### src/rtl/axis_tone_sequencer.sv
// Tone-table sequencer: walks the NCO through programmed step words over AXI-Stream,
// holding each for a programmed number of DAC samples, then silences it with a zero step.
module axis_tone_sequencer #(
   parameter int unsigned ACC_WIDTH   = 32,
   parameter int unsigned DEPTH       = 8,
   parameter int unsigned DWELL_WIDTH = 24
) (
   input  logic                       aclk,
   input  logic                       arst,
   input  logic                       cfg_we,
   input  logic [$clog2(DEPTH)-1:0]   cfg_addr,
   input  logic [ACC_WIDTH-1:0]       cfg_step,
   input  logic [DWELL_WIDTH-1:0]     cfg_dwell,
   input  logic [$clog2(DEPTH)-1:0]   cfg_last,
   input  logic                       cfg_loop,
   input  logic                       start,
   input  logic                       stop,
   input  logic                       sample_tick,
   output logic [ACC_WIDTH-1:0]       m_axis_step_tdata,
   output logic                       m_axis_step_tvalid,
   input  logic                       m_axis_step_tready,
   output logic                       busy,
   output logic [$clog2(DEPTH)-1:0]   tone_idx,
   output logic                       done
);
   localparam int unsigned IDX_W = $clog2(DEPTH);

   typedef enum logic [2:0] {
      S_IDLE,
      S_LOAD,
      S_PRESENT,
      S_DWELL,
      S_FINISH
   } state_t;

   logic [ACC_WIDTH-1:0]   tbl_step  [DEPTH];
   logic [DWELL_WIDTH-1:0] tbl_dwell [DEPTH];

   state_t                 state_q, state_d;
   logic [IDX_W-1:0]       idx_d, last_q, last_d;
   logic                   loop_q, loop_d;
   logic                   pend_q, pend_d;
   logic [DWELL_WIDTH-1:0] dwell_q, dwell_d, cnt_q, cnt_d, cnt_inc, dwell_eff;
   logic [ACC_WIDTH-1:0]   tdata_d;
   logic                   tvalid_d, busy_d, done_d, hs;

   // Tone table; writes land immediately and are picked up at the entry's next load
   always_ff @(posedge aclk or posedge arst) begin
      if (arst) begin
         for (int i = 0; i < int'(DEPTH); i++) begin
            tbl_step[i]  <= '0;
            tbl_dwell[i] <= '0;
         end
      end else if (cfg_we) begin
         tbl_step[cfg_addr]  <= cfg_step;
         tbl_dwell[cfg_addr] <= cfg_dwell;
      end
   end

   // Next-state and next-output logic
   always_comb begin
      state_d   = state_q;
      idx_d     = tone_idx;
      last_d    = last_q;
      loop_d    = loop_q;
      pend_d    = pend_q;
      dwell_d   = dwell_q;
      cnt_d     = cnt_q;
      tdata_d   = m_axis_step_tdata;
      tvalid_d  = m_axis_step_tvalid;
      done_d    = 1'b0;
      busy_d    = 1'b0;
      hs        = m_axis_step_tvalid && m_axis_step_tready;
      cnt_inc   = cnt_q + 1'b1;
      dwell_eff = (dwell_q == '0) ? DWELL_WIDTH'(1) : dwell_q;

      case (state_q)
         S_IDLE: begin
            if (start && !stop) begin
               last_d  = cfg_last;
               loop_d  = cfg_loop;
               idx_d   = '0;
               state_d = S_LOAD;
            end
         end
         S_LOAD: begin
            tvalid_d = 1'b1;
            if (stop) begin
               tdata_d = '0;
               state_d = S_FINISH;
            end else begin
               tdata_d = tbl_step[tone_idx];
               dwell_d = tbl_dwell[tone_idx];
               state_d = S_PRESENT;
            end
         end
         S_PRESENT: begin
            // tvalid is never withdrawn; a stop here waits for the handshake
            if (stop) pend_d = 1'b1;
            if (hs) begin
               pend_d = 1'b0;
               if (pend_q || stop) begin
                  tdata_d = '0;
                  state_d = S_FINISH;
               end else begin
                  tvalid_d = 1'b0;
                  cnt_d    = '0;
                  state_d  = S_DWELL;
               end
            end
         end
         S_DWELL: begin
            if (stop) begin
               tvalid_d = 1'b1;
               tdata_d  = '0;
               state_d  = S_FINISH;
            end else if (sample_tick) begin
               if (cnt_inc == dwell_eff) begin
                  if (tone_idx != last_q) begin
                     idx_d   = IDX_W'(tone_idx + 1'b1);
                     state_d = S_LOAD;
                  end else if (loop_q) begin
                     idx_d   = '0;
                     state_d = S_LOAD;
                  end else begin
                     tvalid_d = 1'b1;
                     tdata_d  = '0;
                     state_d  = S_FINISH;
                  end
               end else begin
                  cnt_d = cnt_inc;
               end
            end
         end
         S_FINISH: begin
            if (hs) begin
               tvalid_d = 1'b0;
               tdata_d  = '0;
               done_d   = 1'b1;
               state_d  = S_IDLE;
            end
         end
         default: state_d = S_IDLE;
      endcase

      busy_d = (state_d != S_IDLE);
   end

   // State and registered outputs
   always_ff @(posedge aclk or posedge arst) begin
      if (arst) begin
         state_q            <= S_IDLE;
         tone_idx           <= '0;
         last_q             <= '0;
         loop_q             <= 1'b0;
         pend_q             <= 1'b0;
         dwell_q            <= '0;
         cnt_q              <= '0;
         m_axis_step_tdata  <= '0;
         m_axis_step_tvalid <= 1'b0;
         busy               <= 1'b0;
         done               <= 1'b0;
      end else begin
         state_q            <= state_d;
         tone_idx           <= idx_d;
         last_q             <= last_d;
         loop_q             <= loop_d;
         pend_q             <= pend_d;
         dwell_q            <= dwell_d;
         cnt_q              <= cnt_d;
         m_axis_step_tdata  <= tdata_d;
         m_axis_step_tvalid <= tvalid_d;
         busy               <= busy_d;
         done               <= done_d;
      end
   end

endmodule

### config.mk
export PLATFORM = ihp-sg13g2
export DESIGN_NAME = axis_tone_sequencer
export DESIGN_NICKNAME = d
export VERILOG_FILES = /design/src/rtl/axis_tone_sequencer.sv
export SDC_FILE = /design/constraint.sdc
export NUM_CORES = 1
export LEC_CHECK = 0
export BUFFER_PORTS_ARGS = -buffer_cell sg13g2_buf_4
export CORE_UTILIZATION = 41
export CTS_CLUSTER_DIAMETER = 80
export DETAILED_ROUTE_END_ITERATION = 7
export MAX_ROUTING_LAYER = Metal4
export PLACE_DENSITY = 0.58
export SLEW_MARGIN = 5
export SYNTH_ARGS = -nofsm -noshare
export SYNTH_HDL_FRONTEND = slang
export SYNTH_SLANG_ARGS = --single-unit
export TNS_END_PERCENT = 1
### constraint.sdc
create_clock -name aclk -period 27.6 [get_ports aclk]
set_clock_uncertainty 0.15 [all_clocks]
set_input_delay 5.52 -clock aclk [delete_from_list [all_inputs] [get_ports aclk]]
set_output_delay 5.52 -clock aclk [all_outputs]
set_load 0.02 [all_outputs]
### ihp-sg13g2_excerpts/config.mk
# From ihp-sg13g2/config.mk (excerpt)
# A value set with ?= is a default, which the design's own settings replace.
export DONT_USE_CELLS += \
sg13g2_lgcp_1 \
sg13g2_sighold \
sg13g2_slgcp_1 \
sg13g2_dfrbp_2
export CORE_MARGIN ?= 17.5
export PLACE_DENSITY ?= 0.65
export MIN_ROUTING_LAYER    ?= Metal2
export MAX_ROUTING_LAYER    ?= Metal5
### ihp-sg13g2_excerpts/tech.lef
# From ihp-sg13g2/lef/sg13g2_tech.lef (excerpt)
LAYER Metal1
  TYPE ROUTING ;
  DIRECTION HORIZONTAL ;
  PITCH 0.42 ;
  WIDTH 0.16 ;
END Metal1
LAYER Metal2
  TYPE ROUTING ;
  DIRECTION VERTICAL ;
  PITCH 0.48 ;
  WIDTH 0.20 ;
END Metal2
LAYER Metal3
  TYPE ROUTING ;
  DIRECTION HORIZONTAL ;
  PITCH 0.42 ;
  WIDTH 0.20 ;
END Metal3
LAYER Metal4
  TYPE ROUTING ;
  DIRECTION VERTICAL ;
  PITCH 0.48 ;
  WIDTH 0.20 ;
END Metal4
LAYER Metal5
  TYPE ROUTING ;
  DIRECTION HORIZONTAL ;
  PITCH 0.42 ;
  WIDTH 0.20 ;
END Metal5
# From ihp-sg13g2/lef/sg13g2_stdcell.lef (excerpt)
SITE CoreSite
  CLASS CORE ;
  SIZE 0.48 BY 3.78 ;
END CoreSite
### ihp-sg13g2_excerpts/setRC.tcl
# From ihp-sg13g2/setRC.tcl (excerpt)
# kohm/um and pF/um, for estimates until the routed wires are extracted.
set_layer_rc -layer Metal2 -resistance 2.53519E-03 -capacitance 1.69121E-04
set_layer_rc -layer Metal3 -resistance 1.54329E-03 -capacitance 1.82832E-04
set_layer_rc -layer Metal4 -resistance 6.31424E-04 -capacitance 1.66454E-04
set_layer_rc -layer Metal5 -resistance 6.84051E-04 -capacitance 8.57431E-05
set_wire_rc -signal -resistance 2.07259E-03 -capacitance 1.73072E-04
set_wire_rc -clock -resistance 2.48603E-03 -capacitance 1.44812E-04
### ihp-sg13g2_excerpts/cells.lib
/* Parts of the Liberty data used for synthesis and timing (excerpt, values as in the source).
   Cells: for some kinds of gate, the type with the most instances after synthesis. Some cells of
   the worst setup path after synthesis are included. Delay tables are given for some arcs of that
   path, cut to the rows and columns near its slews and loads. Where several tables fit an arc's
   edges, the slowest sets its delay; tables that set no delay on this path are left out. Other
   cells, attributes and tables are omitted. */
/* ihp-sg13g2/lib/sg13g2_stdcell_typ_1p20V_25C.lib */
library (sg13g2_stdcell_typ_1p20V_25C) {
  delay_model : table_lookup;
  capacitive_load_unit (1,pf);
  leakage_power_unit : "1pW";
  time_unit : "1ns";
  voltage_unit : "1V";
  nom_temperature : 25;
  nom_voltage : 1.2;
  operating_conditions (sg13g2_stdcell_typ_1p20V_25C) {
    process : 1;
    temperature : 25;
    voltage : 1.2;
  }
  lu_table_template (TIMING_DELAY_7x7ds1) {
    variable_1 : input_net_transition;
    variable_2 : total_output_net_capacitance;
  }
  cell (sg13g2_and3_1) {
    area : 12.7008;
    pin (X) {
      direction : "output";
      function : "(A*B*C)";
      max_capacitance : 0.3;
      timing () {
        related_pin : "C";
        timing_sense : positive_unate;
        timing_type : combinational;
        cell_rise (TIMING_DELAY_7x7ds1) {
          index_1 ("0.0186, 0.0966, 0.174, 0.3294");
          index_2 ("0.001, 0.0234, 0.039");
          values ( \
            "0.102966, 0.178324, 0.22243", \
            "0.132, 0.208011, 0.252019", \
            "0.152779, 0.230248, 0.274508", \
            "0.18448, 0.264937, 0.309197" \
          );
        }
      }
    }
    pin (A) {
      direction : "input";
      capacitance : 0.00253572;
    }
    pin (B) {
      direction : "input";
      capacitance : 0.00251441;
    }
    pin (C) {
      direction : "input";
      capacitance : 0.00252248;
    }
  }
  cell (sg13g2_buf_1) {
    area : 7.2576;
    cell_leakage_power : 110.317;
    pin (X) {
      direction : "output";
      function : "A";
      max_capacitance : 0.3;
      timing () {
        related_pin : "A";
        timing_sense : positive_unate;
        timing_type : combinational;
        cell_rise (TIMING_DELAY_7x7ds1) {
          index_1 ("0.0186, 0.0966, 0.174");
          index_2 ("0.001, 0.0234, 0.039, 0.0648");
          values ( \
            "0.0497009, 0.115315, 0.158891, 0.230819", \
            "0.0829743, 0.149228, 0.192875, 0.26469", \
            "0.103788, 0.170779, 0.214343, 0.286279" \
          );
        }
      }
    }
    pin (A) {
      direction : "input";
      capacitance : 0.00226339;
    }
  }
  cell (sg13g2_dfrbpq_1) {
    area : 48.9888;
    cell_leakage_power : 510.516;
    pin (Q) {
      direction : "output";
      function : "IQ";
      max_capacitance : 0.3;
    }
    pin (CLK) {
      direction : "input";
      capacitance : 0.00276968;
    }
    pin (D) {
      direction : "input";
      capacitance : 0.00141962;
    }
    pin (RESET_B) {
      direction : "input";
      capacitance : 0.00508666;
    }
    ff (IQ,IQN) {
      clear : "RESET_B'";
      clocked_on : "CLK";
      next_state : "D";
    }
  }
  cell (sg13g2_mux2_1) {
    area : 18.144;
    cell_leakage_power : 246.339;
    pin (X) {
      direction : "output";
      function : "(!S*A0)+(S*A1)";
      max_capacitance : 0.3;
      timing () {
        related_pin : "S";
        timing_sense : negative_unate;
        timing_type : combinational;
        when : "(A0 * !A1)";
        cell_fall (TIMING_DELAY_7x7ds1) {
          index_1 ("0.0966, 0.174, 0.3294");
          index_2 ("0.001, 0.0234");
          values ( \
            "0.171992, 0.237997", \
            "0.193266, 0.259153", \
            "0.223782, 0.289763" \
          );
        }
      }
    }
    pin (A0) {
      direction : "input";
      capacitance : 0.00278055;
    }
    pin (A1) {
      direction : "input";
      capacitance : 0.00288461;
    }
    pin (S) {
      direction : "input";
      capacitance : 0.00505031;
    }
  }
  cell (sg13g2_nand2_1) {
    area : 7.2576;
    cell_leakage_power : 81.2456;
    pin (Y) {
      direction : "output";
      function : "!(A*B)";
      max_capacitance : 0.3;
    }
    pin (A) {
      direction : "input";
      capacitance : 0.00288593;
    }
    pin (B) {
      direction : "input";
      capacitance : 0.00297812;
    }
  }
  cell (sg13g2_nor2b_1) {
    area : 9.072;
    pin (Y) {
      direction : "output";
      function : "!(A+!B_N)";
      max_capacitance : 0.3;
      timing () {
        related_pin : "B_N";
        timing_sense : positive_unate;
        timing_type : combinational;
        cell_rise (TIMING_DELAY_7x7ds1) {
          index_1 ("0.0186, 0.0966");
          index_2 ("0.001, 0.0234, 0.039");
          values ( \
            "0.0718906, 0.203199, 0.292994", \
            "0.105429, 0.236985, 0.327056" \
          );
        }
      }
    }
    pin (A) {
      direction : "input";
      capacitance : 0.00292348;
    }
    pin (B_N) {
      direction : "input";
      capacitance : 0.00226593;
    }
  }
}
### Word-level counts from Yosys, hierarchy flattened

Index checks and enable logic that the tools add are counted.

* reduce and logical (&&, ||, !) cells: 19
* eq/ne operators: 20
* magnitude comparators: 3
* multiplexer cells: 60
* bitwise logic cells: 3
* add/subtract/negate cells: 2

Operators by type and width (count)
* $mux W32: 12
* $bwmux W256: 1
* $mux W24: 9
* $bwmux W192: 1
* $pmux W32 S4: 1
* $bmux W32 S3: 1
* $demux W32 S3: 1
* $bmux W24 S3: 1
* $demux W24 S3: 1
* $mux W3: 16
* $pmux W24 S2: 1
* $add A24 B1 Y24 const B: 1
* $eq A24 B24 Y1: 1
* $logic_not A24 Y1: 1
* $ne A2 B2 Y1 const B: 9
* $reduce_and A8 Y1: 2
* $ne A3 B3 Y1 const B: 5
* $pmux W3 S5: 1
* $mux W1: 12
* $reduce_and A6 Y1: 2
* $ge A4 B4 Y1 const B: 2
* $not A3 Y4: 2
* $eq A3 B2 Y1 const B: 2
* $pmux W3 S2: 1
* 15 further kinds: 21

* word-level logic and storage cells: 134
* input port bits: 70
* register bits: 542
* output and inout port bits: 38

### Logic depth before layout (Yosys ltp)

* depth after elaboration: 8
* depth in mapped cells: 16
* depth with buffers taken out: 9

### Worst setup path before layout

No wires, ideal clock.

* path type: input port to flip-flop
* start point: input port cfg_we
* end point: register tbl_dwell[24] (netlist bit)
* stages: 6
* setup time: 0.122 ns
* data required time: 27.328 ns
* setup slack: 20.860 ns
* path buffers: 3
* arrival time: 6.468 ns
* cell sequence: nor2b_1 > and3_1 > buf_1 > buf_1 > buf_1 > mux2_1

RTL lines
* start: declaration: line 10 `input logic cfg_we,`
* end signal: indexed assignment: line 56 `tbl_dwell[cfg_addr] <= cfg_dwell;`
* end: declaration: line 37 `logic [DWELL_WIDTH-1:0] tbl_dwell [DEPTH];`

### Final worst setup path

* start point: input port m_axis_step_tready
* end point: register m_axis_step_tdata[2]

* word-level cells in the longest chain between the ends: 3
* elaborated cells on any way between the ends: 4
* those cells by class: eq/ne: 2; reduce/logical: 2

Ends and longest elaborated chain
* start: declaration: line 21 `input logic m_axis_step_tready,`
* $logic_and A1 B1 Y1 *: line 73 `hs = m_axis_step_tvalid && m_axis_step_tready;`
* $ne A2 B2 Y1 (no line)
* $reduce_and A8 Y1 (no line) *
* end signal: assignment: line 171 `m_axis_step_tdata <= tdata_d;`
* end: declaration: line 19 `output logic [ACC_WIDTH-1:0] m_axis_step_tdata,`

Every way passes the cells marked *; elsewhere a longest branch is shown, timed or not.
A chain may end at the register's enable or synchronous reset.

### Cells and area after synthesis, for the excerpt's cell types

Cells by type
* dfrbpq_1: count 542, total area 26551.9 µm²
* mux2_1: count 463, total area 8400.7 µm²
* buf_1: count 195, total area 1415.2 µm²
* nand2_1: count 91, total area 660.4 µm²
* nor2b_1: count 30, total area 272.2 µm²
* and3_1: count 5, total area 63.5 µm²
* types not in the excerpt (32): count 606, total area 9490.6 µm²
* all cells: count 1932, total area 46854.5 µm²

### Worst setup path after synthesis, arc by arc

No wires, ideal clock.

* path type: input port to flip-flop
* arrival at the input port: 5.5200 ns

Arc by arc
* nor2b_1: timing arc B_N->Y, transitions rise->rise, slew at the input 0.0000 ns, fanout 4, load capacitance 0.0117 pF, cell delay 0.1266 ns, arrival at the output 5.6466 ns
* and3_1: timing arc C->X, transitions rise->rise, slew at the input 0.1137 ns, fanout 1, load capacitance 0.0023 pF, cell delay 0.1410 ns, arrival at the output 5.7876 ns
* buf_1: timing arc A->X, transitions rise->rise, slew at the input 0.0307 ns, fanout 2, load capacitance 0.0046 pF, cell delay 0.0654 ns, arrival at the output 5.8530 ns
* buf_1: timing arc A->X, transitions rise->rise, slew at the input 0.0295 ns, fanout 10, load capacitance 0.0398 pF, cell delay 0.1657 ns, arrival at the output 6.0187 ns
* buf_1: timing arc A->X, transitions rise->rise, slew at the input 0.1696 ns, fanout 10, load capacitance 0.0510 pF, cell delay 0.2465 ns, arrival at the output 6.2652 ns
* mux2_1: timing arc S->X, transitions rise->fall, slew at the input 0.2154 ns, fanout 1, load capacitance 0.0014 pF, cell delay 0.2026 ns, arrival at the output 6.4679 ns

* arrival time: 6.4679 ns
* data required time: 27.3279 ns
* setup slack: 20.8600 ns

==> reports/metrics.cfg <==
[outcome]
outcome=complete, but fails checks
violations=fanout limit

[min_path]
hold_class=register to register
min-delay-start=m_axis_step_tdata[23]

[detailed_routing]
wl_per_cell_um=39.1
ant_nets=0
drt_iter0_markers=681
totalWireLength_mm=84.4
routed_via_density=7.20
metal2_length_mm=43.8
metal3_length_mm=39.5
vias=15500
dr.pass1.iters=5
route.detailed.drc=0
metal4_length_mm=1.08

[place]
dpl.hpwl_mm=61.5
pre_cts_ws_ns=19.69
gp_congestion=0.597
port_buffers=107
dp_cells=2055

[setup_path]
cp_slowest_stage_delay_ns=0.36
critPathLaunchType=input port
path_common_cell=buf_1
critPathLaunch=m_axis_step_tready
r2r-start=cnt_q[14]
endpoint_kind=register
worstSetupPathType=input port to register
rrSetupSlack_ns=24.28
crit_slowest_cell=o21ai_1
arrival_ns=7.57
path_max_fanout=8
path_cells=buf_4 -> nand2_1 -> nor3_1 -> a21o_1 -> nand2_1 -> nor2_1 -> nor3_1 -> o21ai_1 -> buf_1 -> buf_1 -> buf_1 -> a21o_1
crit_required_ns=27.67

[global_route]
grt_first_pass_wirelength_mm=128
grt.overflow.total=0
grt_pass1_vias=17200
antenna_found_initial=0
grt.total_usage_pct=10.8
grt_max_degree=17

[synth]
synth.distinct_cells=38
yosysSeqAreaShare_pct=56.7
yosysWarnings=1
synth_nets=2002
syn_inst=1932
synth_comb_area_leader=multiplexers
synth_xor_area_share_pct=0.713
synth_ff_type=dfrbpq_1
syn_avg_cell_area_sq_um=24.3
synthSimpleGateAreaFrac_pct=6.34
synth_compound_area_share_pct=4.39
syn_area_sq_mm=0.0469
synthMuxAreaShare_pct=27.0
synth-seq-cells=542

[cells_and_area]
diodes=0
area_growth_pct=12.2
layout_common_cells=542 x dfrbpq_1, 463 x mux2_1, 249 x buf_1, 112 x mux4_1, 107 x buf_4
layout_commonest_cell=dfrbpq_1
drive_gt1_share_pct=10.1
nets=2214
final_cells=2158

[clocking]
cts_max_path_buffers=3
postCtsHoldBufs=0
cts_resized=0
clk_latency_ns=0.35
cts_tree=built
htree_levels=4
path_clk_slew_ns=0.03
root_buffer=buf_16
numCtsBuffers=87
cts.sinks=542
post-cts-setup-buffers=0

[pwr]
p_per_area_mw_per_mm2=46.5
p_leak_nw=4230
totalPowerFinal_w=0.00244
worst_ir_drop_vdd_v=0.00144

[die]
die_area_sq_mm=0.139
rows=89
nWellTaps=0
io_pins=108
initial_core_util_pct=41.3
core-area_sq_mm=0.114
fp.dieW_um=373
die_h_um=373

[timing]
fin_tns_setup_ns=0
slew_headroom_pct=68.9
setup_violations=0
period_minus_slack_ns=7.49
worst_slack_ns=20.11
worst_slew_pin_slew_ns=0.780
max_clock_freq_mhz=133
timing.final.crit_share_pct=27.2
finalMaxSlewViolations=0
hold_violations=0
drv_fanout=1
rsz0062_at_grt=no

[job]
drv_cap=0

## kinds of logic (layout without fill, tap and decap cells)
group           after synthesis  in the layout
compound gates              204            204
mux                         575            575
buf+inv                     255            481
simple gates                333            333
xor+xnor                     23             23
flops                       542            542
## path summary, 6_finish.rpt
| kind | cells past startpoint | end |
|---|---|---|
| max | 12 | m_axis_step_tdata[2] |
| min | 1 | m_axis_step_tdata[23] |
| max reg2reg | 12 | m_axis_step_tdata[2] |
| min reg2reg | 1 | m_axis_step_tdata[23] |
| max in group asynchronous | 9 | tbl_step[132] |
| min in group asynchronous | 2 | tbl_step[22] |
## report_power, final
| part | internal [W] | total, W | switching (W) |
|---|---|---|---|
| Sequential | 0.00131 | 0.00139 | 0.0000777 |
| Combinational | 0.000169 | 0.000287 | 0.000118 |
| Clock | 0.000521 | 0.000770 | 0.000246 |
| Total | 0.00200 | 0.00244 | 0.000441 |
## cell type report
type                       instances  area (sq um)
clock buffer                      99          4490
clock inverter                     4          29.0
fill                            6153         60900
inverter                          22           120
multi-input combinational       1135         18000
sequential                       542         26600
timing repair buffer             356          3360
## sequential cells by signal (all words and copies together) (netlist names)
signal              flops
tbl_step              256
tbl_dwell             192
m_axis_step_tdata      32
cnt_q                  24
dwell_q                24
last_q                  3
state_q                 3
tone_idx                3
busy                    1
done                    1
loop_q                  1
m_axis_step_tvalid      1
pend_q                  1
## through the flow
stage	util, %	hold slack, ns	instance area, sq um
6_report	46.3	0.161	52600
5_1_grt	46.3	0.167	52600
4_1_cts	46.3	0.162	52600
3_5_place_dp	42.3	0.155	48100
3_3_place_gp	42.3	0.151	48100
2_1_floorplan	-	0.121	46900
## worst max-delay path, delay by kind of cell
| family | cells | cell delay [ns] |
|---|---|---|
| buf+inv | 4 | 0.86 |
| simple gates | 5 | 0.56 |
| compound gates | 3 | 0.62 |
## layer usage
metal	part of all wire, %	global-route usage, %
Metal2	52	18.3
Metal3	47	13.5
Metal4	1.3	0.0846
Metal5	0	-
## Yosys cell counts, types with 3 or more instances
library cell | n | area share (%)
a22oi_1 | 15 | 0.35
or2_1 | 5 | 0.097
nor3_1 | 19 | 0.37
inv_1 | 22 | 0.26
nand2_1 | 91 | 1.4
buf_16 | 3 | 0.29
and4_1 | 3 | 0.093
buf_2 | 8 | 0.15
buf_1 | 195 | 3.0
a21oi_1 | 78 | 1.5
nand2b_1 | 52 | 1.0
mux4_1 | 112 | 9.1
a21o_1 | 42 | 1.1
dfrbpq_1 | 542 | 57
nor2_1 | 35 | 0.54
xor2_1 | 6 | 0.19
nor4_1 | 20 | 0.46
o21ai_1 | 64 | 1.2
xnor2_1 | 17 | 0.53
nand4_1 | 25 | 0.58
nor2b_1 | 30 | 0.58
and2_1 | 14 | 0.27
nand3b_1 | 3 | 0.081
and3_1 | 5 | 0.14
buf_4 | 12 | 0.37
buf_8 | 15 | 0.76
a221oi_1 | 3 | 0.093
mux2_1 | 463 | 18
nand3_1 | 21 | 0.41
(Power assumes the default switching activity.)
